The PDK used here is ASAP7 with modified .lib files: the timing, capacitance and power values were changed, while the .lef, .gds and wire RC files are unchanged. All results below are for the modified .lib, and differ from what the original PDK gives.

## src/rtl/enemy_sprite_ctrl.sv

```systemverilog
// Patrol-enemy controller and renderer: WALK/FROZEN/DEAD behaviour plus a pipelined sprite ROM lookup.
// col/row -> rom_addr/rom_frame takes 1 cycle; rom_addr -> vga_enemy/pix_valid takes 2 more (ROM read, output register).
module enemy_sprite_ctrl #(
    parameter int          SPR_W         = 34,
    parameter int          SPR_H         = 33,
    parameter int          AW            = $clog2(SPR_W*SPR_H),
    parameter int          X0            = 240,
    parameter int          Y0            = 277,
    parameter int          STEP          = 1,
    parameter int          SPAN          = 64,
    parameter int          WALK_TICKS    = 3,
    parameter int          FZ_T0         = 2,
    parameter int          FZ_T1         = 6,
    parameter int          FREEZE_TICKS  = 120,
    parameter int          RESPAWN_TICKS = 240,
    parameter int          KEY_EN        = 1,
    parameter logic [11:0] TRANSPARENT   = 12'h000
) (
    input  logic          clk,
    input  logic          rst,
    input  logic          tick,
    input  logic          freeze_req,
    input  logic          hit,
    input  logic [9:0]    col_addr_x,
    input  logic [8:0]    row_addr_y,
    input  logic [11:0]   rom_data,
    output logic [AW-1:0] rom_addr,
    output logic [2:0]    rom_frame,
    output logic [11:0]   vga_enemy,
    output logic          pix_valid,
    output logic [9:0]    x_pos,
    output logic [8:0]    y_pos,
    output logic          facing,
    output logic [1:0]    st
);

    typedef enum logic [1:0] {
        S_WALK   = 2'd0,
        S_FROZEN = 2'd1,
        S_DEAD   = 2'd2
    } state_e;

    localparam int CW = 16;

    state_e          state_q, state_d;
    logic [9:0]      x_q, x_d;
    logic            facing_q, facing_d;
    logic [CW-1:0]   leg_q, leg_d;
    logic [CW-1:0]   wtick_q, wtick_d;
    logic [1:0]      wph_q, wph_d;
    logic [CW-1:0]   fz_q, fz_d;
    logic [CW-1:0]   dead_q, dead_d;

    // NOTE: every always_comb output gets a default first, so no path can infer a latch.
    always_comb begin
        state_d  = state_q;
        x_d      = x_q;
        facing_d = facing_q;
        leg_d    = leg_q;
        wtick_d  = wtick_q;
        wph_d    = wph_q;
        fz_d     = fz_q;
        dead_d   = dead_q;
        case (state_q)
            S_WALK: begin
                if (hit) begin
                    state_d = S_DEAD;
                    dead_d  = '0;
                end else if (freeze_req) begin
                    state_d = S_FROZEN;
                    fz_d    = '0;
                end else if (tick) begin
                    x_d = facing_q ? x_q + 10'(STEP) : x_q - 10'(STEP);
                    if (leg_q == CW'(SPAN-1)) begin
                        leg_d    = '0;
                        facing_d = ~facing_q;
                    end else begin
                        leg_d = leg_q + 1'b1;
                    end
                    if (wtick_q == CW'(WALK_TICKS-1)) begin
                        wtick_d = '0;
                        wph_d   = (wph_q == 2'd2) ? 2'd0 : wph_q + 2'd1;
                    end else begin
                        wtick_d = wtick_q + 1'b1;
                    end
                end
            end
            S_FROZEN: begin
                if (hit) begin
                    state_d = S_DEAD;
                    dead_d  = '0;
                end else if (freeze_req) begin
                    fz_d = '0;
                end else if (tick) begin
                    if (fz_q == CW'(FREEZE_TICKS-1)) begin
                        state_d = S_WALK;
                        fz_d    = '0;
                    end else begin
                        fz_d = fz_q + 1'b1;
                    end
                end
            end
            S_DEAD: begin
                if (tick) begin
                    if (RESPAWN_TICKS != 0 && dead_q == CW'(RESPAWN_TICKS-1)) begin
                        state_d  = S_WALK;
                        x_d      = 10'(X0);
                        facing_d = 1'b0;
                        leg_d    = '0;
                        wtick_d  = '0;
                        wph_d    = '0;
                        fz_d     = '0;
                        dead_d   = '0;
                    end else begin
                        dead_d = dead_q + 1'b1;
                    end
                end
            end
            default: state_d = S_WALK;
        endcase
    end

    // NOTE: sequential state uses non-blocking assignments so every register samples pre-edge values.
    always_ff @(posedge clk) begin
        if (rst) begin
            state_q  <= S_WALK;
            x_q      <= 10'(X0);
            facing_q <= 1'b0;
            leg_q    <= '0;
            wtick_q  <= '0;
            wph_q    <= '0;
            fz_q     <= '0;
            dead_q   <= '0;
        end else begin
            state_q  <= state_d;
            x_q      <= x_d;
            facing_q <= facing_d;
            leg_q    <= leg_d;
            wtick_q  <= wtick_d;
            wph_q    <= wph_d;
            fz_q     <= fz_d;
            dead_q   <= dead_d;
        end
    end

    // Stage 0: 11-bit box compare so x_pos+SPR_W-1 never wraps.
    logic [10:0]   col_w, row_w, x_w, y_w, x_end, y_end, dx, dy, dxm;
    logic          in_box;
    logic [AW-1:0] addr_d;
    logic [2:0]    frame_d;

    always_comb begin
        col_w  = {1'b0, col_addr_x};
        row_w  = {2'b00, row_addr_y};
        x_w    = {1'b0, x_q};
        y_w    = 11'(Y0);
        x_end  = x_w + 11'(SPR_W-1);
        y_end  = y_w + 11'(SPR_H-1);
        in_box = (col_w >= x_w) && (col_w <= x_end) && (row_w >= y_w) && (row_w <= y_end);
        dx     = col_w - x_w;
        dy     = row_w - y_w;
        dxm    = facing_q ? (11'(SPR_W-1) - dx) : dx;
        addr_d = in_box ? AW'(32'(dy) * 32'(SPR_W) + 32'(dxm)) : '0;
        if (state_q == S_FROZEN) begin
            if (fz_q < CW'(FZ_T0))              frame_d = 3'd3;
            else if (fz_q < CW'(FZ_T0 + FZ_T1)) frame_d = 3'd4;
            else                                frame_d = 3'd5;
        end else begin
            frame_d = {1'b0, wph_q};
        end
    end

    logic          live0_q, live1_q, pix_q;
    logic [AW-1:0] rom_addr_q;
    logic [2:0]    rom_frame_q;
    logic [11:0]   vga_q;
    logic          opaque;

    assign opaque = live1_q && ((KEY_EN == 0) || (rom_data != TRANSPARENT));

    always_ff @(posedge clk) begin
        if (rst) begin
            live0_q     <= 1'b0;
            rom_addr_q  <= '0;
            rom_frame_q <= '0;
            live1_q     <= 1'b0;
            pix_q       <= 1'b0;
            vga_q       <= '0;
        end else begin
            live0_q     <= in_box && (state_q != S_DEAD);
            rom_addr_q  <= addr_d;
            rom_frame_q <= frame_d;
            live1_q     <= live0_q;
            pix_q       <= opaque;
            vga_q       <= opaque ? rom_data : 12'h000;
        end
    end

    assign rom_addr  = rom_addr_q;
    assign rom_frame = rom_frame_q;
    assign vga_enemy = vga_q;
    assign pix_valid = pix_q;
    assign x_pos     = x_q;
    assign y_pos     = 9'(Y0);
    assign facing    = facing_q;
    assign st        = state_q;

endmodule

```

## config.mk

```make
export PLATFORM = asap7
export DESIGN_NAME = enemy_sprite_ctrl
export DESIGN_NICKNAME = d
export VERILOG_FILES = /design/src/rtl/enemy_sprite_ctrl.sv
export SDC_FILE = /design/constraint.sdc
export NUM_CORES = 1
export LEC_CHECK = 0
export ABC_CLOCK_PERIOD_IN_PS = 1934
export BUFFER_PORTS_ARGS = -buffer_cell BUFx2_ASAP7_75t_R
export CAP_MARGIN = 10
export CORE_MARGIN = 2.5
export CORE_UTILIZATION = 49
export CORNER = TC
export CTS_CLUSTER_SIZE = 16
export DETAILED_ROUTE_END_ITERATION = 7
export PLACE_DENSITY_LB_ADDON = 0.05
export REMOVE_ABC_BUFFERS = 1
export SYNTH_ARGS = -nofsm -noshare
export SYNTH_HDL_FRONTEND = slang
export SYNTH_SLANG_ARGS = --single-unit
export TC_NLDM_LIB_FILES = /design/modified/asap7sc7p5t_AO_RVT_TT_nldm_211120.lib /design/modified/asap7sc7p5t_INVBUF_RVT_TT_nldm_220122.lib /design/modified/asap7sc7p5t_OA_RVT_TT_nldm_211120.lib /design/modified/asap7sc7p5t_SIMPLE_RVT_TT_nldm_211120.lib /design/modified/asap7sc7p5t_SEQ_RVT_TT_nldm_220123.lib
```

## constraint.sdc

```tcl
# times in ps, capacitances in fF
create_clock -name clk -period 1934 [get_ports clk]
set_clock_uncertainty 10 [all_clocks]
set_input_delay 386.8 -clock clk [delete_from_list [all_inputs] [get_ports clk]]
set_output_delay 386.8 -clock clk [all_outputs]
set_load 0.5 [all_outputs]
```

## asap7_excerpts/config.mk

```make
# Excerpt of asap7/config.mk
# A value set with ?= is a default, which the design's own settings replace.
export DONT_USE_CELLS          = *x1p*_ASAP7* *xp*_ASAP7*
export DONT_USE_CELLS          += SDF* ICG*
export MIN_ROUTING_LAYER       ?= M2
export MIN_CLK_ROUTING_LAYER   ?= M4
export MAX_ROUTING_LAYER       ?= M7
```

## asap7_excerpts/tech.lef

```lef
# Excerpt of asap7/lef/asap7_tech_1x_201209.lef
LAYER M1
  TYPE ROUTING ;
  DIRECTION VERTICAL ;
  PITCH 0.036 ;
  WIDTH 0.018 ;
END M1
LAYER M2
  TYPE ROUTING ;
  DIRECTION HORIZONTAL ;
  WIDTH 0.018 ;
  PITCH 0.045 0.036 ;
END M2
LAYER M3
  TYPE ROUTING ;
  DIRECTION VERTICAL ;
  PITCH 0.036 ;
  WIDTH 0.018 ;
END M3
LAYER M4
  TYPE ROUTING ;
  DIRECTION HORIZONTAL ;
  PITCH 0.048 ;
  WIDTH 0.024 ;
END M4
LAYER M5
  TYPE ROUTING ;
  DIRECTION VERTICAL ;
  PITCH 0.048 ;
  WIDTH 0.024 ;
END M5
LAYER M6
  TYPE ROUTING ;
  DIRECTION HORIZONTAL ;
  PITCH 0.064 ;
  WIDTH 0.032 ;
END M6
LAYER M7
  TYPE ROUTING ;
  DIRECTION VERTICAL ;
  PITCH 0.064 ;
  WIDTH 0.032 ;
  TYPE ROUTING ;
  DIRECTION VERTICAL ;
END M7
# Excerpt of asap7/lef/asap7sc7p5t_28_R_1x_220121a.lef
SITE asap7sc7p5t
  CLASS CORE ;
  SIZE 0.054 BY 0.270 ;
END asap7sc7p5t
```

## asap7_excerpts/setRC.tcl

```tcl
# Excerpt of asap7/setRC.tcl
# kohm/um and fF/um, for estimates until the routed wires are extracted.
set_layer_rc -layer M2 -resistance 4.62311E-02 -capacitance 1.84542E-01
set_layer_rc -layer M3 -resistance 3.63251E-02 -capacitance 1.53955E-01
set_layer_rc -layer M4 -resistance 2.03083E-02 -capacitance 1.89434E-01
set_layer_rc -layer M5 -resistance 1.93005E-02 -capacitance 1.71593E-01
set_layer_rc -layer M6 -resistance 1.18619E-02 -capacitance 1.76146E-01
set_layer_rc -layer M7 -resistance 1.25311E-02 -capacitance 1.47030E-01
set_wire_rc -signal -resistance 3.23151E-02 -capacitance 1.73323E-01
set_wire_rc -clock -resistance 5.13971E-02 -capacitance 1.44549E-01
```

## asap7_excerpts/modified/cells.lib

```liberty
/* modified .lib (not the original values) */
/* Excerpt of the modified library that the flow read. It holds, for a selection of cell families,
   the type with the most instances after synthesis of the first run. It also covers part of the
   worst setup path after layout of the first run. Some of that path's arcs have their delay table,
   with only the index points near the path's slews and loads. Where several tables fit an arc's
   edges, the slowest sets its delay; tables that set no delay on this path are left out. The other
   tables are samples, cut to their first index points. Units and nominal conditions, the same in
   each file, are given once. Everything else is left out. */
/* /design/modified/asap7sc7p5t_AO_RVT_TT_nldm_211120.lib (modified) */
library (asap7sc7p5t_AO_RVT_TT_nldm_211120) {
  delay_model : table_lookup;
  capacitive_load_unit (1,ff);
  leakage_power_unit : "1pW";
  time_unit : "1ps";
  voltage_unit : "1V";
  nom_voltage : 0.7;
  lu_table_template (delay_template_7x7_x1) {
    variable_1 : input_net_transition;
    variable_2 : total_output_net_capacitance;
  }
  cell (AO21x1_ASAP7_75t_R) {
    area : 0.08748;
    leakage_power () {
      value : 155.306;
    }
    pin (Y) {
      direction : output;
      function : "(A1 * A2) + (B)";
      timing () {
        related_pin : "A1";
        timing_sense : positive_unate;
        timing_type : combinational;
        cell_rise (delay_template_7x7_x1) {
          index_1 ("5, 10");
          index_2 ("0.72, 1.44");
          values ( \
            "24.233, 28.9894", \
            "25.8432, 30.5973" \
          );
        }
      }
    }
    pin (A1) {
      direction : input;
      capacitance : 0.400338;
    }
    pin (A2) {
      direction : input;
      capacitance : 0.410414;
    }
    pin (B) {
      direction : input;
      capacitance : 0.410931;
    }
  }
}
/* /design/modified/asap7sc7p5t_INVBUF_RVT_TT_nldm_220122.lib (modified) */
library (asap7sc7p5t_INVBUF_RVT_TT_nldm_211120) {
  lu_table_template (delay_template_7x7_x1) {
    variable_1 : input_net_transition;
    variable_2 : total_output_net_capacitance;
  }
  cell (BUFx2_ASAP7_75t_R) {
    area : 0.0729;
    leakage_power () {
      value : 103.684;
    }
    pin (Y) {
      direction : output;
      function : "A";
      timing () {
        related_pin : "A";
        timing_sense : positive_unate;
        timing_type : combinational;
        cell_fall (delay_template_7x7_x1) {
          index_1 ("5, 10, 20");
          index_2 ("1.44, 2.88");
          values ( \
            "16.9915, 19.7963", \
            "18.542, 21.3667", \
            "21.9276, 24.6736" \
          );
        }
      }
    }
    pin (A) {
      direction : input;
      capacitance : 0.395366;
    }
  }
  cell (INVx1_ASAP7_75t_R) {
    area : 0.04374;
    leakage_power () {
      value : 59.8558;
    }
    pin (Y) {
      direction : output;
      function : "!A";
      timing () {
        related_pin : "A";
        timing_sense : negative_unate;
        timing_type : combinational;
        cell_fall (delay_template_7x7_x1) {
          index_1 ("40, 80, 160");
          index_2 ("0.72, 1.44");
          values ( \
            "16.8516, 22.6347", \
            "22.044, 30.1217", \
            "28.5985, 39.6734" \
          );
        }
      }
    }
    pin (A) {
      direction : input;
      capacitance : 0.51454;
    }
  }
}
/* /design/modified/asap7sc7p5t_OA_RVT_TT_nldm_211120.lib (modified) */
library (asap7sc7p5t_OA_RVT_TT_nldm_211120) {
  lu_table_template (delay_template_7x7_x1) {
    variable_1 : input_net_transition;
    variable_2 : total_output_net_capacitance;
  }
  cell (OAI21x1_ASAP7_75t_R) {
    area : 0.11664;
    leakage_power () {
      value : 179.309;
    }
    pin (Y) {
      direction : output;
      function : "(!A1 * !A2) + (!B)";
      timing () {
        related_pin : "A1";
        timing_sense : negative_unate;
        timing_type : combinational;
        cell_rise (delay_template_7x7_x1) {
          index_1 ("5, 10");
          index_2 ("0.72, 1.44");
          values ( \
            "13.3278, 17.004", \
            "15.2847, 18.9978" \
          );
        }
      }
    }
    pin (A1) {
      direction : input;
      capacitance : 1.17914;
    }
    pin (A2) {
      direction : input;
      capacitance : 1.00965;
    }
    pin (B) {
      direction : input;
      capacitance : 1.32573;
    }
  }
}
/* /design/modified/asap7sc7p5t_SIMPLE_RVT_TT_nldm_211120.lib (modified) */
library (asap7sc7p5t_SIMPLE_RVT_TT_nldm_211120) {
  lu_table_template (delay_template_7x7_x1) {
    variable_1 : input_net_transition;
    variable_2 : total_output_net_capacitance;
  }
  power_lut_template (power_template_7x7_x1) {
    variable_1 : input_transition_time;
    variable_2 : total_output_net_capacitance;
  }
  cell (AND2x2_ASAP7_75t_R) {
    area : 0.08748;
    leakage_power () {
      value : 152.782;
    }
    pin (Y) {
      direction : output;
      function : "(A * B)";
      internal_power () {
        related_pin : "B";
        rise_power (power_template_7x7_x1) {
          index_1 ("5, 10, 20");
          index_2 ("1.44, 2.88");
          values ( \
            "0.206614, 0.215968", \
            "0.202624, 0.211875", \
            "0.195435, 0.200804" \
          );
        }
      }
    }
    pin (A) {
      direction : input;
      capacitance : 0.396327;
    }
    pin (B) {
      direction : input;
      capacitance : 0.431584;
    }
  }
  cell (AND5x1_ASAP7_75t_R) {
    area : 0.11664;
    pin (Y) {
      direction : output;
      function : "(A * B * C * D * E)";
      timing () {
        related_pin : "E";
        timing_sense : positive_unate;
        timing_type : combinational;
        cell_rise (delay_template_7x7_x1) {
          index_1 ("10, 20");
          index_2 ("5.76, 11.52, 23.04");
          values ( \
            "73.3241, 101.34, 155.69", \
            "75.218, 103.225, 157.564" \
          );
        }
      }
    }
    pin (A) {
      direction : input;
      capacitance : 0.422672;
    }
    pin (B) {
      direction : input;
      capacitance : 0.383483;
    }
    pin (C) {
      direction : input;
      capacitance : 0.382722;
    }
    pin (D) {
      direction : input;
      capacitance : 0.383902;
    }
    pin (E) {
      direction : input;
      capacitance : 0.41412;
    }
  }
  cell (FAx1_ASAP7_75t_R) {
    area : 0.20412;
    leakage_power () {
      value : 250.383;
    }
    pin (CON) {
      direction : output;
      function : "(!A * !B) + (!A * !CI) + (!B * !CI)";
      timing () {
        related_pin : "CI";
        timing_sense : negative_unate;
        timing_type : combinational;
        when : "(!A * B)";
        cell_rise (delay_template_7x7_x1) {
          index_1 ("20, 40, 80");
          index_2 ("0.72, 1.44, 2.88, 5.76");
          values ( \
            "31.4028, 39.4166, 54.9409, 85.9425", \
            "40.0965, 48.3941, 63.9257, 94.7315", \
            "52.2796, 63.4577, 81.9044, 112.989" \
          );
        }
      }
    }
    pin (SN) {
      direction : output;
      function : "(A * B * !CI) + (A * !B * CI) + (!A * B * CI) + (!A * !B * !CI)";
    }
    pin (A) {
      direction : input;
      capacitance : 1.55292;
    }
    pin (B) {
      direction : input;
      capacitance : 1.6972;
    }
    pin (CI) {
      direction : input;
      capacitance : 1.27029;
    }
  }
  cell (NAND2x1_ASAP7_75t_R) {
    area : 0.08748;
    leakage_power () {
      value : 68.4266;
    }
    pin (Y) {
      direction : output;
      function : "(!A) + (!B)";
      timing () {
        related_pin : "A";
        timing_sense : negative_unate;
        timing_type : combinational;
        cell_rise (delay_template_7x7_x1) {
          index_1 ("5, 10");
          index_2 ("0.72, 1.44, 2.88");
          values ( \
            "10.2733, 13.2079, 18.9316", \
            "11.9716, 15.0025, 20.707" \
          );
        }
      }
    }
    pin (A) {
      direction : input;
      capacitance : 0.693128;
    }
    pin (B) {
      direction : input;
      capacitance : 0.693232;
    }
  }
  cell (NOR2x1_ASAP7_75t_R) {
    area : 0.08748;
    leakage_power () {
      value : 61.5471;
    }
    pin (Y) {
      direction : output;
      function : "(!A * !B)";
      timing () {
        related_pin : "B";
        timing_sense : negative_unate;
        timing_type : combinational;
        cell_rise (delay_template_7x7_x1) {
          index_1 ("160, 320");
          index_2 ("0.72, 1.44");
          values ( \
            "33.604, 45.0624", \
            "42.4378, 57.3012" \
          );
        }
      }
    }
    pin (A) {
      direction : input;
      capacitance : 0.821115;
    }
    pin (B) {
      direction : input;
      capacitance : 0.834088;
    }
  }
  cell (OR2x2_ASAP7_75t_R) {
    area : 0.08748;
    pin (Y) {
      direction : output;
      function : "(A) + (B)";
      timing () {
        related_pin : "B";
        timing_sense : positive_unate;
        timing_type : combinational;
        cell_fall (delay_template_7x7_x1) {
          index_1 ("10, 20");
          index_2 ("1.44, 2.88, 5.76");
          values ( \
            "36.389, 41.559, 50.1575", \
            "41.2558, 46.4266, 55.0324" \
          );
        }
      }
    }
    pin (A) {
      direction : input;
      capacitance : 0.395239;
    }
    pin (B) {
      direction : input;
      capacitance : 0.406196;
    }
  }
  cell (OR3x1_ASAP7_75t_R) {
    area : 0.08748;
    leakage_power () {
      value : 121.507;
    }
    pin (Y) {
      direction : output;
      function : "(A) + (B) + (C)";
    }
    pin (A) {
      direction : input;
      capacitance : 0.461377;
    }
    pin (B) {
      direction : input;
      capacitance : 0.431388;
    }
    pin (C) {
      direction : input;
      capacitance : 0.431611;
    }
  }
  cell (TIEHIx1_ASAP7_75t_R) {
    area : 0.04374;
    leakage_power () {
      value : 1.28018;
    }
    pin (H) {
      direction : output;
      function : "1";
    }
  }
  cell (XNOR2x2_ASAP7_75t_R) {
    area : 0.16038;
    leakage_power () {
      value : 338.248;
    }
    pin (Y) {
      direction : output;
      function : "(A * B) + (!A * !B)";
      timing () {
        related_pin : "B";
        timing_sense : positive_unate;
        timing_type : combinational;
        when : "A";
        cell_rise (delay_template_7x7_x1) {
          index_1 ("40, 80");
          index_2 ("1.44, 2.88, 5.76");
          values ( \
            "52.4999, 58.5455, 68.8087", \
            "65.4188, 71.5843, 82.0348" \
          );
        }
      }
      internal_power () {
        related_pin : "B";
        when : "!A";
        rise_power (power_template_7x7_x1) {
          index_1 ("5, 10");
          index_2 ("1.44, 2.88");
          values ( \
            "0.465206, 0.472653", \
            "0.461445, 0.468583" \
          );
        }
      }
    }
    pin (A) {
      direction : input;
      capacitance : 0.690585;
    }
    pin (B) {
      direction : input;
      capacitance : 0.667647;
    }
  }
}
/* /design/modified/asap7sc7p5t_SEQ_RVT_TT_nldm_220123.lib (modified) */
library (asap7sc7p5t_SEQ_RVT_TT_nldm_220123) {
  lu_table_template (delay_template_7x7) {
    variable_1 : input_net_transition;
    variable_2 : total_output_net_capacitance;
  }
  power_lut_template (passive_power_template_7x1) {
    variable_1 : input_transition_time;
  }
  cell (DFFHQNx1_ASAP7_75t_R) {
    area : 0.2916;
    leakage_power () {
      value : 312.442;
    }
    pin (QN) {
      direction : output;
      function : "IQN";
      timing () {
        related_pin : "CLK";
        timing_sense : non_unate;
        timing_type : rising_edge;
        cell_rise (delay_template_7x7) {
          index_1 ("5, 10, 20");
          index_2 ("0.72, 1.44, 2.88");
          values ( \
            "77.3612, 85.4015, 98.4966", \
            "80.2086, 88.258, 101.356", \
            "85.5848, 93.6365, 106.733" \
          );
        }
      }
    }
    pin (CLK) {
      direction : input;
      capacitance : 0.375041;
      internal_power () {
        when : "(!D * !QN)";
        fall_power (passive_power_template_7x1) {
          index_1 ("5, 10, 20");
          values ( \
            "0.877971, 0.87272, 0.863694" \
          );
        }
      }
    }
    pin (D) {
      direction : input;
      capacitance : 0.441469;
    }
    ff (IQN,IQNN) {
      clocked_on : "CLK";
      next_state : "!D";
    }
  }
}
```

Results with the modified .lib:
=== The excerpt's cells in the synthesized netlist of the first run ===
{| class="wikitable"
|+ Cells by type
! cell type !! count !! area of all instances (µm²)
|-
| DFFHQNx1 || 108 || 31.493
|-
| INVx1 || 79 || 3.455
|-
| AND2x2 || 52 || 4.549
|-
| OR3x1 || 50 || 4.374
|-
| BUFx2 || 44 || 3.208
|-
| NAND2x1 || 43 || 3.762
|-
| XNOR2x2 || 36 || 5.774
|-
| AO21x1 || 32 || 2.799
|-
| OR2x2 || 24 || 2.100
|-
| OAI21x1 || 23 || 2.683
|-
| NOR2x1 || 20 || 1.750
|-
| FAx1 || 12 || 2.449
|-
| AND5x1 || 7 || 0.816
|-
| TIEHIx1 || 1 || 0.044
|-
| other types (22) || 189 || 21.899
|-
| total || 720 || 91.154
|}

=== Slew, load and delay along the final worst setup path of the first run ===
Extracted parasitics: loads include the wires, and delays are computed at the effective capacitance, not at the whole load.

* Kind: input to register
* Arrival at the input port: 386.8 ps

{| class="wikitable"
|+ Arcs
! cell type !! timing arc !! edges !! wire delay to the input (ps) !! input transition (ps) !! load (fF) !! cell delay (ps) !! output arrival (ps)
|-
| BUFx2 || A to Y || fall to fall || 0.1 || 0.4 || 2.03 || 16.6 || 403.6
|-
| OR2x2 || B to Y || fall to fall || 0.2 || 10.9 || 1.53 || 37.1 || 440.8
|-
| FAx1 || CI to SN || fall to fall || 0.1 || 21.1 || 3.99 || 139.2 || 580.2
|-
| NOR2x1 || B to Y || fall to rise || 0.4 || 166.3 || 0.73 || 34.2 || 614.7
|-
| XNOR2x2 || B to Y || rise to fall || 0.1 || 46.6 || 1.86 || 70.1 || 684.9
|-
| FAx1 || B to CON || fall to rise || 0.1 || 21.9 || 0.55 || 33.2 || 718.2
|-
| INVx1 || A to Y || rise to fall || 0.0 || 56.9 || 1.35 || 24.8 || 743.1
|-
| FAx1 || CI to CON || fall to rise || 0.1 || 27.9 || 0.56 || 33.0 || 776.2
|-
| INVx1 || A to Y || rise to fall || 0.0 || 47.7 || 1.33 || 23.1 || 799.3
|-
| FAx1 || CI to CON || fall to rise || 0.1 || 25.6 || 1.86 || 46.5 || 845.9
|-
| MAJx2 || A to Y || rise to rise || 0.1 || 71.9 || 0.90 || 50.7 || 896.7
|-
| MAJx2 || C to Y || rise to rise || 0.1 || 16.5 || 1.37 || 35.1 || 931.8
|-
| FAx1 || CI to CON || rise to fall || 0.1 || 16.8 || 2.05 || 35.0 || 966.9
|-
| FAx1 || CI to CON || fall to rise || 0.1 || 53.9 || 0.81 || 45.5 || 1012.5
|-
| XNOR2x2 || B to Y || rise to rise || 0.1 || 61.3 || 0.49 || 55.3 || 1067.9
|-
| AND5x1 || E to Y || rise to rise || 0.0 || 16.4 || 0.48 || 48.8 || 1116.8
|}

* Arrival time: 1116.9 ps
* Required time: 1963.2 ps
* Path slack: 846.3 ps

Results with the modified .lib:
==> key figures, run 1 <==
Drt
  • Post-DRT Antenna Nets: 0
  • Vias: roughly 6000
  • Starting DRT DRC Count: around 160
  • DR pass1 iterations: 3
  • Vias per inst: 6.872
  • WL final: 1662 µm
  • WL/cell: 1.904 µm
  • Drc violations: 0

Finish
  • Finished Cell Area: 98.71 µm²
  • Area grow syn2layout: 8.286%
  • ANT cells: 0
  • Ratio of cells with drive above 1 in the final layout: 34.97%
  • Fillers: between 900 and 1000
  • Nets@finish: 818
  • Fin util: 55.05%

Worst setup path
  • Crit-path most repeated cell: FAx1
  • CP max FO: 5
  • Worst path arrival time: 1117 ps
  • CP Buf/Inv Count: 3
  • Worst path max stage delay: around 140 ps
  • Startpoint Class: input port
  • Slowest cell on crit path: FAx1
  • Reg2Reg Launch Point: x_pos[0]$_SDFFE_PP0P_
  • Kind of critical path: input port to flip-flop
  • Top delay family on crit path: adder cells
  • CP required: between 1500 and 2000 ps
  • Critical Path, Cell by Cell: BUFx2 -> OR2x2 -> FAx1 -> NOR2x1 -> XNOR2x2 -> FAx1 -> INVx1 -> FAx1 -> INVx1 -> FAx1 -> MAJx2 -> MAJx2 -> FAx1 -> FAx1 -> XNOR2x2 -> AND5x1
  • Critical Path Source: col_addr_x[0]
  • Setup crit end kind: flip-flop

Pwr
  • P_leak: ~0.10 µW
  • PD cells: 1792 nW/µm²
  • Peak VDD IR: about 450 µV

Global route
  • Grt M3 use: about an eighth
  • Vias in the first global route: between 5000 and 6000
  • Grt total ovfl: 0
  • Largest net degree at the start of global routing: 33
  • Global-route wire length before repair: 2731 µm
  • Most Used Layer, Global Route: M2
  • M2 Use GR: 13.55%
  • GRT Total Usage: 5.845%
  • Grt M4 use: 1.590%

Die
  • Horiz. Die Dim: 18.64 µm
  • Die area: 347.4 µm²
  • Row cnt: between 40 and 50
  • Ports: 85
  • Die height: 18.64 µm
  • Core area: 179.3 µm²
  • Initial Util: around 50%

CTS
  • Clock slew at reported path FFs: around 26 ps
  • PostCTS Resize Cnt: 0
  • CTS Sinks: about 110
  • CTS root buffer: BUFx4
  • Clock buffer depth: 2
  • Hold-fix buffers at CTS: 0
  • CTS tree: done
  • Post-CTS setup buffers: 0
  • TritonCTS buffer count: 9
  • H-tree Lvls: 3
  • Clock Latency Late Sink: 59 ps

STA
  • Slew of the pin with the lowest slew margin: 176.9 ps
  • Hold Slack: 70.63 ps
  • Final min period: around 1100 ps
  • Post-route setup slack: between 800 and 900 ps
  • Slew HR: 44.73%
  • F_max: 0.9194 GHz
  • Final Hold Vio Count: 0
  • Finish-stage setup viols: 0
  • Setup TNS: 0 ps
  • Period utilisation layout: 56.24%
  • Max Slew Vio Count: 0
  • Unrepaired setup endpoints after global routing: false

Synthesis
  • Avg Inst Size Synth: ~0.13 µm²
  • Seq/Total Area, Yosys: 34.55%
  • Yosys reg bits: 108
  • Synth cell types: 36
  • Syn Std Cell Area: roughly 90 µm²
  • Gate count of the mapped netlist: 720
  • Synth warn: 1

Worst hold path
  • Hold crit path type: flip-flop to flip-flop
  • Hold path start: live0_q$_SDFF_PP0_

Place
  • Place WS: 768.0 ps
  • Routability cong.: 0.5474
  • Placed cell areas: 96.67 µm²
  • Post-DP HPWL: 1297 µm
  • PortBufs: 75

Run status
  • Outcome: complete, no violations

Job
  • Max-cap violations: 0
-- report_power, final --
group	switching (µW)	total [µW]	leakage [µW]	internal, µW
logic	15.0	36.7	0.0702	21.6
registers	1.52	104	0.0321	102
clock network	20.2	36.5	0.00184	16.4
-- stage by stage --
step                instances  power [µW]
floorplan                 683       138.9
finish                    873       176.9
CTS                       873       178.0
detailed placement        857       145.0
global route              873       181.7
global placement          857       144.6
-- kinds of logic (layout without fill, tap and decap cells) --
group	count (synthesis)	count (layout)	share of synthesized area, %
and+or+nand+nor	291	291	29.22
buffers and inverters	123	171	7.310
AOI/OAI and AO/OA	116	116	14.36
DFF	108	108	34.55
xor gates and xnor gates	62	62	10.91
adders and majority gates	18	18	3.551
other	2	9	0.09597
-- path summary, 6_finish.rpt --
kind	to	slack, ps	cells after the start
worst min-delay path	live1_q$_SDFF_PP0_	71	1
worst max-delay path	rom_addr[9]$_SDFF_PP0_	846	16
worst min register to register	live1_q$_SDFF_PP0_	71	1
worst max register to register	rom_addr[9]$_SDFF_PP0_	1017	15
-- cell usage in the layout, fill, tap and decap left out, types with 23 or more instances in the layout --
cell type,n
XNOR2x2,36
OAI21x1,23
AND2x2,52
OR3x1,50
DFFHQNx1,108
OR2x2,24
BUFx2,75
NAND2x1,43
INVx1,79
AO21x1,32
XOR2x2,26
AND3x1,47
-- cell type report --
cell class                      count  area (µm²)  area share [%]
Timing Repair Buffer               76       5.555           5.628
Multi-Input combinational cell    487       52.91           53.60
Inverter                           79       3.455           3.501
Tap cell                           98       2.858           2.895
Clock buffer                       10       1.035           1.049
Clock inverter                      6       1.006           1.019
Sequential cell                   108       31.49           31.91
Tie cell                            9      0.3937          0.3988
-- sequential cells by signal (all words and copies together) (netlist names) --
register   cells
wtick_q       16
live0_q        1
pix_valid      1
x_pos         10
fz_q          16
live1_q        1
rom_addr      11
dead_q        16
wph_q          2
rom_frame      3
vga_enemy     12
st             2
leg_q         16
facing         1
-- per-layer routing --
layer  part of all wire (%)  wire (µm)
M7                        0          0
M6                        0          0
M5                      2.3         38
M4                      6.2        103
M3                       48        803
M2                       43        717
-- Yosys cell counts --
cell type	instances	area, µm²
AND2x2	52	4.549
AND3x1	47	4.112
AND4x1	19	1.939
AND5x1	7	0.8165
AO211x2	1	0.2333
AO21x1	32	2.799
AO221x1	3	0.4374
AO22x1	1	0.1312
AO31x2	1	0.2333
AO32x1	2	0.2333
AOI211x1	2	0.3499
AOI21x1	14	1.633
AOI221x1	1	0.2041
AOI22x1	2	0.2916
BUFx2	44	3.208
DFFHQNx1	108	31.49
FAx1	12	2.449
INVx1	79	3.455
MAJx2	6	0.7873
NAND2x1	43	3.762
NAND3x1	3	0.4811
NOR2x1	20	1.750
OA211x2	13	1.516
OA21x2	17	1.735
OA222x2	1	0.1750
OA22x2	2	0.2916
OAI21x1	23	2.683
OAI22x1	1	0.1458
OR2x2	24	2.100
OR3x1	50	4.374
OR4x1	19	1.939
OR5x1	7	0.8165
TIEHIx1	1	0.04374
TIELOx1	1	0.04374
XNOR2x2	36	5.774
XOR2x2	26	4.170
Note: power is estimated with default switching activity, not from simulation.
==> run 2, diff against run 1 <==
- ABC_CLOCK_PERIOD_IN_PS: 1934 -> 950
- clock period: 1934 -> 950 ps (I/O delays scaled with it)
Results with the modified .lib:
==> key figures, run 2 (same netlist as run 1, synthesis figures left out) <==
CTS
  • Hold-fix buffers at CTS: 0
  • CTS tree: done
  • CTS Sinks: 108
  • Clock buffer depth: 2
  • Clock Latency Late Sink: 59 ps
  • Post-CTS setup buffers: 0
  • CTS root buffer: BUFx4
  • PostCTS Resize Cnt: 0
  • TritonCTS buffer count: 9
  • H-tree Lvls: 3
  • Clock slew at reported path FFs: 26 ps

Global route
  • GRT Total Usage: 5.744%
  • Vias in the first global route: approximately 5600
  • Grt total ovfl: 0
  • Largest net degree at the start of global routing: 33
  • Global-route wire length before repair: about 2700 µm

STA
  • Period utilisation layout: 89.51%
  • Final Hold Vio Count: 0
  • Unrepaired setup endpoints after global routing: false
  • Setup TNS: 0 ps
  • F_max: between 1 and 1.5 GHz
  • Slew HR: 48.93%
  • Final min period: 850.4 ps
  • Finish-stage setup viols: 0
  • Post-route setup slack: 99.63 ps
  • Max Slew Vio Count: 0
  • Slew of the pin with the lowest slew margin: 163.4 ps

Finish
  • Reg area: 31.49 µm²
  • Commonest non-fill, non-tap cell in the layout: DFFHQNx1
  • Area of the multi-input gates: 52.91 µm²
  • Most frequent cells in the layout: DFFHQNx1, INVx1, BUFx2
  • Area grow syn2layout: 8.685%
  • Ratio of cells with drive above 1 in the final layout: 35.38%
  • ANT cells: 0
  • Fillers: 965
  • Nets@finish: ~800

Place
  • Routability cong.: 0.5496
  • Post-DP HPWL: 1290 µm
  • PortBufs: 75
  • Place WS: 20.31 ps

Die
  • Horiz. Die Dim: 18.64 µm
  • Ports: 85
  • Die area: 347.4 µm²
  • Initial Util: 50.83%
  • Core area: 179.3 µm²
  • Die height: 18.64 µm
  • Row cnt: roughly 50

Drt
  • DR pass1 iterations: 6
  • Vias: between 6000 and 7000
  • WL final: 1664 µm
  • Post-DRT Antenna Nets: 0
  • WL/cell: around 1.9 µm
  • Starting DRT DRC Count: 126
  • Drc violations: 0
  • Vias per inst: 6.891

Pwr
  • P_leak: 0.1045 µW
  • PD cells: 3617 nW/µm²
  • Peak VDD IR: 954.5 µV

Worst setup path
  • CP max FO: 3
  • Crit-path most repeated cell: FAx1
  • Setup crit end kind: flip-flop
  • Worst path arrival time: 879 ps
  • Worst path max stage delay: 68 ps
  • CP Buf/Inv Count: 3
  • Kind of critical path: input port to flip-flop
  • CP required: approximately 980 ps
  • Top delay family on crit path: adder cells
  • Critical Path, Cell by Cell: BUFx2 -> OR2x2 -> FAx1 -> XNOR2x2 -> XNOR2x2 -> XNOR2x2 -> FAx1 -> INVx1 -> FAx1 -> INVx1 -> FAx1 -> MAJx2 -> MAJx2 -> FAx1 -> FAx1 -> XNOR2x2 -> AND5x1
  • Slowest cell on crit path: XNOR2x2
  • Startpoint Class: input port

Worst hold path
  • Hold crit path type: flip-flop to flip-flop

Job
  • Max-cap violations: 0

Run status
  • Outcome: complete, no violations
[run 2: cell types whose count changed in the layout (fill, tap and decap cells not counted)]
cell | previous run | this run
CKINVDCx6p67 | 0 | 1
BUFx3 | 1 | 6
BUFx4f | 1 | 0
INVx4 | 0 | 2
INVx5 | 3 | 0
BUFx2 | 75 | 76
INVx3 | 0 | 1
CKINVDCx8 | 1 | 0
[run 2: metrics by stage]
| stage | total power, µW | utilization (%) | cells | cell area, µm² | hold WS (ps) |
|---|---|---|---|---|---|
| finish | 358.3 | 55.25 | 878 | 99.07 | 70.58 |
| detailed placement | 296.5 | 54.15 | 862 | 97.10 | 70.91 |
| global placement | 295.9 | 54.15 | 862 | 97.10 | 71.36 |
| global route | 367.8 | 55.25 | 878 | 99.07 | 75.05 |
| CTS | 360.3 | 55.25 | 878 | 99.07 | 70.63 |
| floorplan | 282.7 | - | 683 | 88.25 | 65.97 |
[run 2: path summary, 6_finish.rpt]
check,startpoint,to,slack [ps],cells past startpoint
worst max-delay path,col_addr_x[0],rom_addr[9]$_SDFF_PP0_,100,17
worst min-delay path,live0_q$_SDFF_PP0_,live1_q$_SDFF_PP0_,71,1
worst max register to register,dead_q[0]$_SDFFE_PP0P_,wtick_q[14]$_SDFFE_PP0P_,134,10
worst min register to register,live0_q$_SDFF_PP0_,live1_q$_SDFF_PP0_,71,1
[run 2: cell type report]
cell class                 count  area share, %
clock inverter                 6         0.9860
clock buffer                  10          1.001
timing repair buffer          81          6.049
inverter                      79          3.488
multi-input combinational    487          53.41
tap                           98          2.884
sequential                   108          31.79
tie                            9         0.3974
[run 2: power by group]
part | total (µW) | internal (µW) | switching [µW]
sequential | 210 | 208 | 2.14
combinational | 77.2 | 45.3 | 31.8
clock | 71.2 | 31.1 | 40.1
[run 2: routing by layer]
| layer | wire length, µm | global-route usage (%) |
|---|---|---|
| M4 | 110 | 1.838 |
| M5 | 38 | 1.320 |
| M2 | 719 | 13.30 |
| M3 | 795 | 11.37 |
| M7 | 0 | 0 |
| M6 | 0 | 0 |
==> run 3, diff against run 2 <==
- ABC_CLOCK_PERIOD_IN_PS: 950 -> 840
- clock period: 950 -> 840 ps (I/O delays scaled with it)
Results with the modified .lib:
==> key figures, run 3 (same netlist as run 1, synthesis figures left out) <==
Run status
  • Outcome: complete, no violations

Drt
  • WL/cell: 1.870 µm
  • Starting DRT DRC Count: 129
  • Post-DRT Antenna Nets: 0
  • WL final: between 1500 and 2000 µm
  • DR pass1 iterations: 4
  • Vias per inst: 6.821
  • Drc violations: 0
  • Vias: 6084

Worst setup path
  • Worst path arrival time: 853 ps
  • CP max FO: 2
  • Kind of critical path: input port to flip-flop
  • Crit-path most repeated cell: FAx1
  • Reg2Reg Launch Point: x_pos[0]$_SDFFE_PP0P_
  • Setup crit end kind: flip-flop
  • Critical path depth: 17
  • CP Buf/Inv Count: 3
  • Critical Path Source: col_addr_x[0]
  • CP required: 869 ps
  • Worst setup path end: rom_addr[9]$_SDFF_PP0_
  • RR Endpoint: rom_addr[9]$_SDFF_PP0_
  • Startpoint Class: input port
  • Slowest cell on crit path: XNOR2x2
  • Worst path max stage delay: between 70 and 80 ps
  • Critical Path, Cell by Cell: BUFx6f -> OR2x2 -> FAx1 -> XNOR2x2 -> XNOR2x2 -> XNOR2x2 -> FAx1 -> INVx1 -> FAx1 -> INVx1 -> FAx1 -> MAJx2 -> MAJx2 -> FAx1 -> FAx1 -> XNOR2x2 -> AND5x1
  • FF-to-FF setup slack: 39 ps
  • Top delay family on crit path: adder cells
  • Worst Reg2Reg Path Length in Cells: 16

Global route
  • Vias in the first global route: ~5700
  • Global-route wire length before repair: 2689 µm
  • GRT Total Usage: 5.820%
  • Largest net degree at the start of global routing: 33
  • Grt total ovfl: 0

CTS
  • TritonCTS buffer count: 9
  • Clock slew at reported path FFs: 26 ps
  • Clock buffer depth: 2
  • Clock Latency Late Sink: 60 ps
  • CTS root buffer: BUFx4
  • H-tree Lvls: 3
  • CTS tree: done
  • Hold-fix buffers at CTS: 0
  • CTS Sinks: 108

STA
  • Period utilisation layout: 98.14%
  • Final Hold Vio Count: 0
  • Max Slew Vio Count: 0
  • Unrepaired setup endpoints after global routing: true
  • Slew of the pin with the lowest slew margin: 151.5 ps
  • Post-route setup slack: around 16 ps
  • Setup TNS: 0 ps
  • F_max: 1.213 GHz
  • Final min period: 824.3 ps
  • Slew HR: between 50% and 60%
  • Finish-stage setup viols: 0

Finish
  • Commonest non-fill, non-tap cell in the layout: DFFHQNx1
  • ANT cells: 0
  • Ratio of cells with drive above 1 in the final layout: 36.52%
  • Fin util: 56.13%
  • Reg area: 31.49 µm²
  • Area of the multi-input gates: around 53 µm²
  • Most frequent cells in the layout: DFFHQNx1, INVx1, BUFx2
  • Fillers: 977
  • Area grow syn2layout: 10.41%
  • Nets@finish: 837
  • Post-route insts no fill: ~890

Pwr
  • PD cells: roughly 4000 nW/µm²
  • P_leak: 0.1063 µW
  • Peak VDD IR: 1209 µV
  • Overall power: 412.9 µW

Worst hold path
  • Hold crit path type: flip-flop to flip-flop

Die
  • Row cnt: 49
  • Initial Util: between 50% and 60%
  • Die height: about 19 µm
  • Die area: 347.4 µm²
  • Ports: 85
  • Core area: 179.3 µm²
  • Horiz. Die Dim: 18.64 µm

Place
  • PortBufs: 75
  • Place WS: -66.46 ps
  • Routability cong.: 0.5485
  • Post-DP HPWL: 1300 µm
  • Cell Count Post-Placement: 875

Job
  • Max-cap violations: 0
-- run 3: repair_timing --
| action | CTS | global route |
|---|---|---|
| setup buffers | 0 | 1 |
| resized for setup | 0 | 3 |
| setup endpoints to repair | 0 | 2 |
-- run 3: where the power goes --
group / internal (µW) / switching (µW)
clock network: 37.8 / 46.4
logic: 54.7 / 37.0
registers: 235 / 1.93
-- run 3: routing by layer --
layer | global-route usage (%) | wire length, µm
M3 | 11.44 | 793
M5 | 1.540 | 50
M4 | 1.771 | 115
M7 | 0 | 0
M6 | 0 | 0
M2 | 13.48 | 709
-- run 3: worst min path at each step --
stage / to / cells after the start / from / slack (ps)
after floorplan: live1_q$_SDFF_PP0_ / 1 / live0_q$_SDFF_PP0_ / 66
after detailed placement: live1_q$_SDFF_PP0_ / 1 / live0_q$_SDFF_PP0_ / 70
after global placement: live1_q$_SDFF_PP0_ / 1 / live0_q$_SDFF_PP0_ / 71
after CTS: live1_q$_SDFF_PP0_ / 1 / live0_q$_SDFF_PP0_ / 69
after global routing: live1_q$_SDFF_PP0_ / 1 / live0_q$_SDFF_PP0_ / 72
final: live1_q$_SDFF_PP0_ / 1 / live0_q$_SDFF_PP0_ / 69
-- run 3: area by class of cell --
class                   count  area share [%]
clock inverters             6           1.202
well taps                  98           2.839
multi-input cells         487           52.57
inverters                  79           3.433
flip-flops and latches    108           31.29
tie cells                   9          0.3911
repair buffers             95           7.243
clock buffers              10           1.029
-- run 3: stage by stage --
stage                     cell area (µm²)  hold WS [ps]
after CTS                           100.5         69.49
after global routing                100.6         72.44
after global placement              98.24         70.63
final                               100.6         69.30
after floorplan                     88.25         65.97
after detailed placement            98.24         69.92
-- run 3: worst reg2reg max path, stage delays in order, from the launching register on --
cell,delay (ps)
DFFHQNx1,89
OR2x2,46
FAx1,37
XNOR2x2,70
XNOR2x2,50
XNOR2x2,63
FAx1,33
INVx1,23
FAx1,32
INVx1,23
FAx1,38
MAJx2,47
MAJx2,35
FAx1,37
FAx1,46
XNOR2x2,56
AND5x1,50
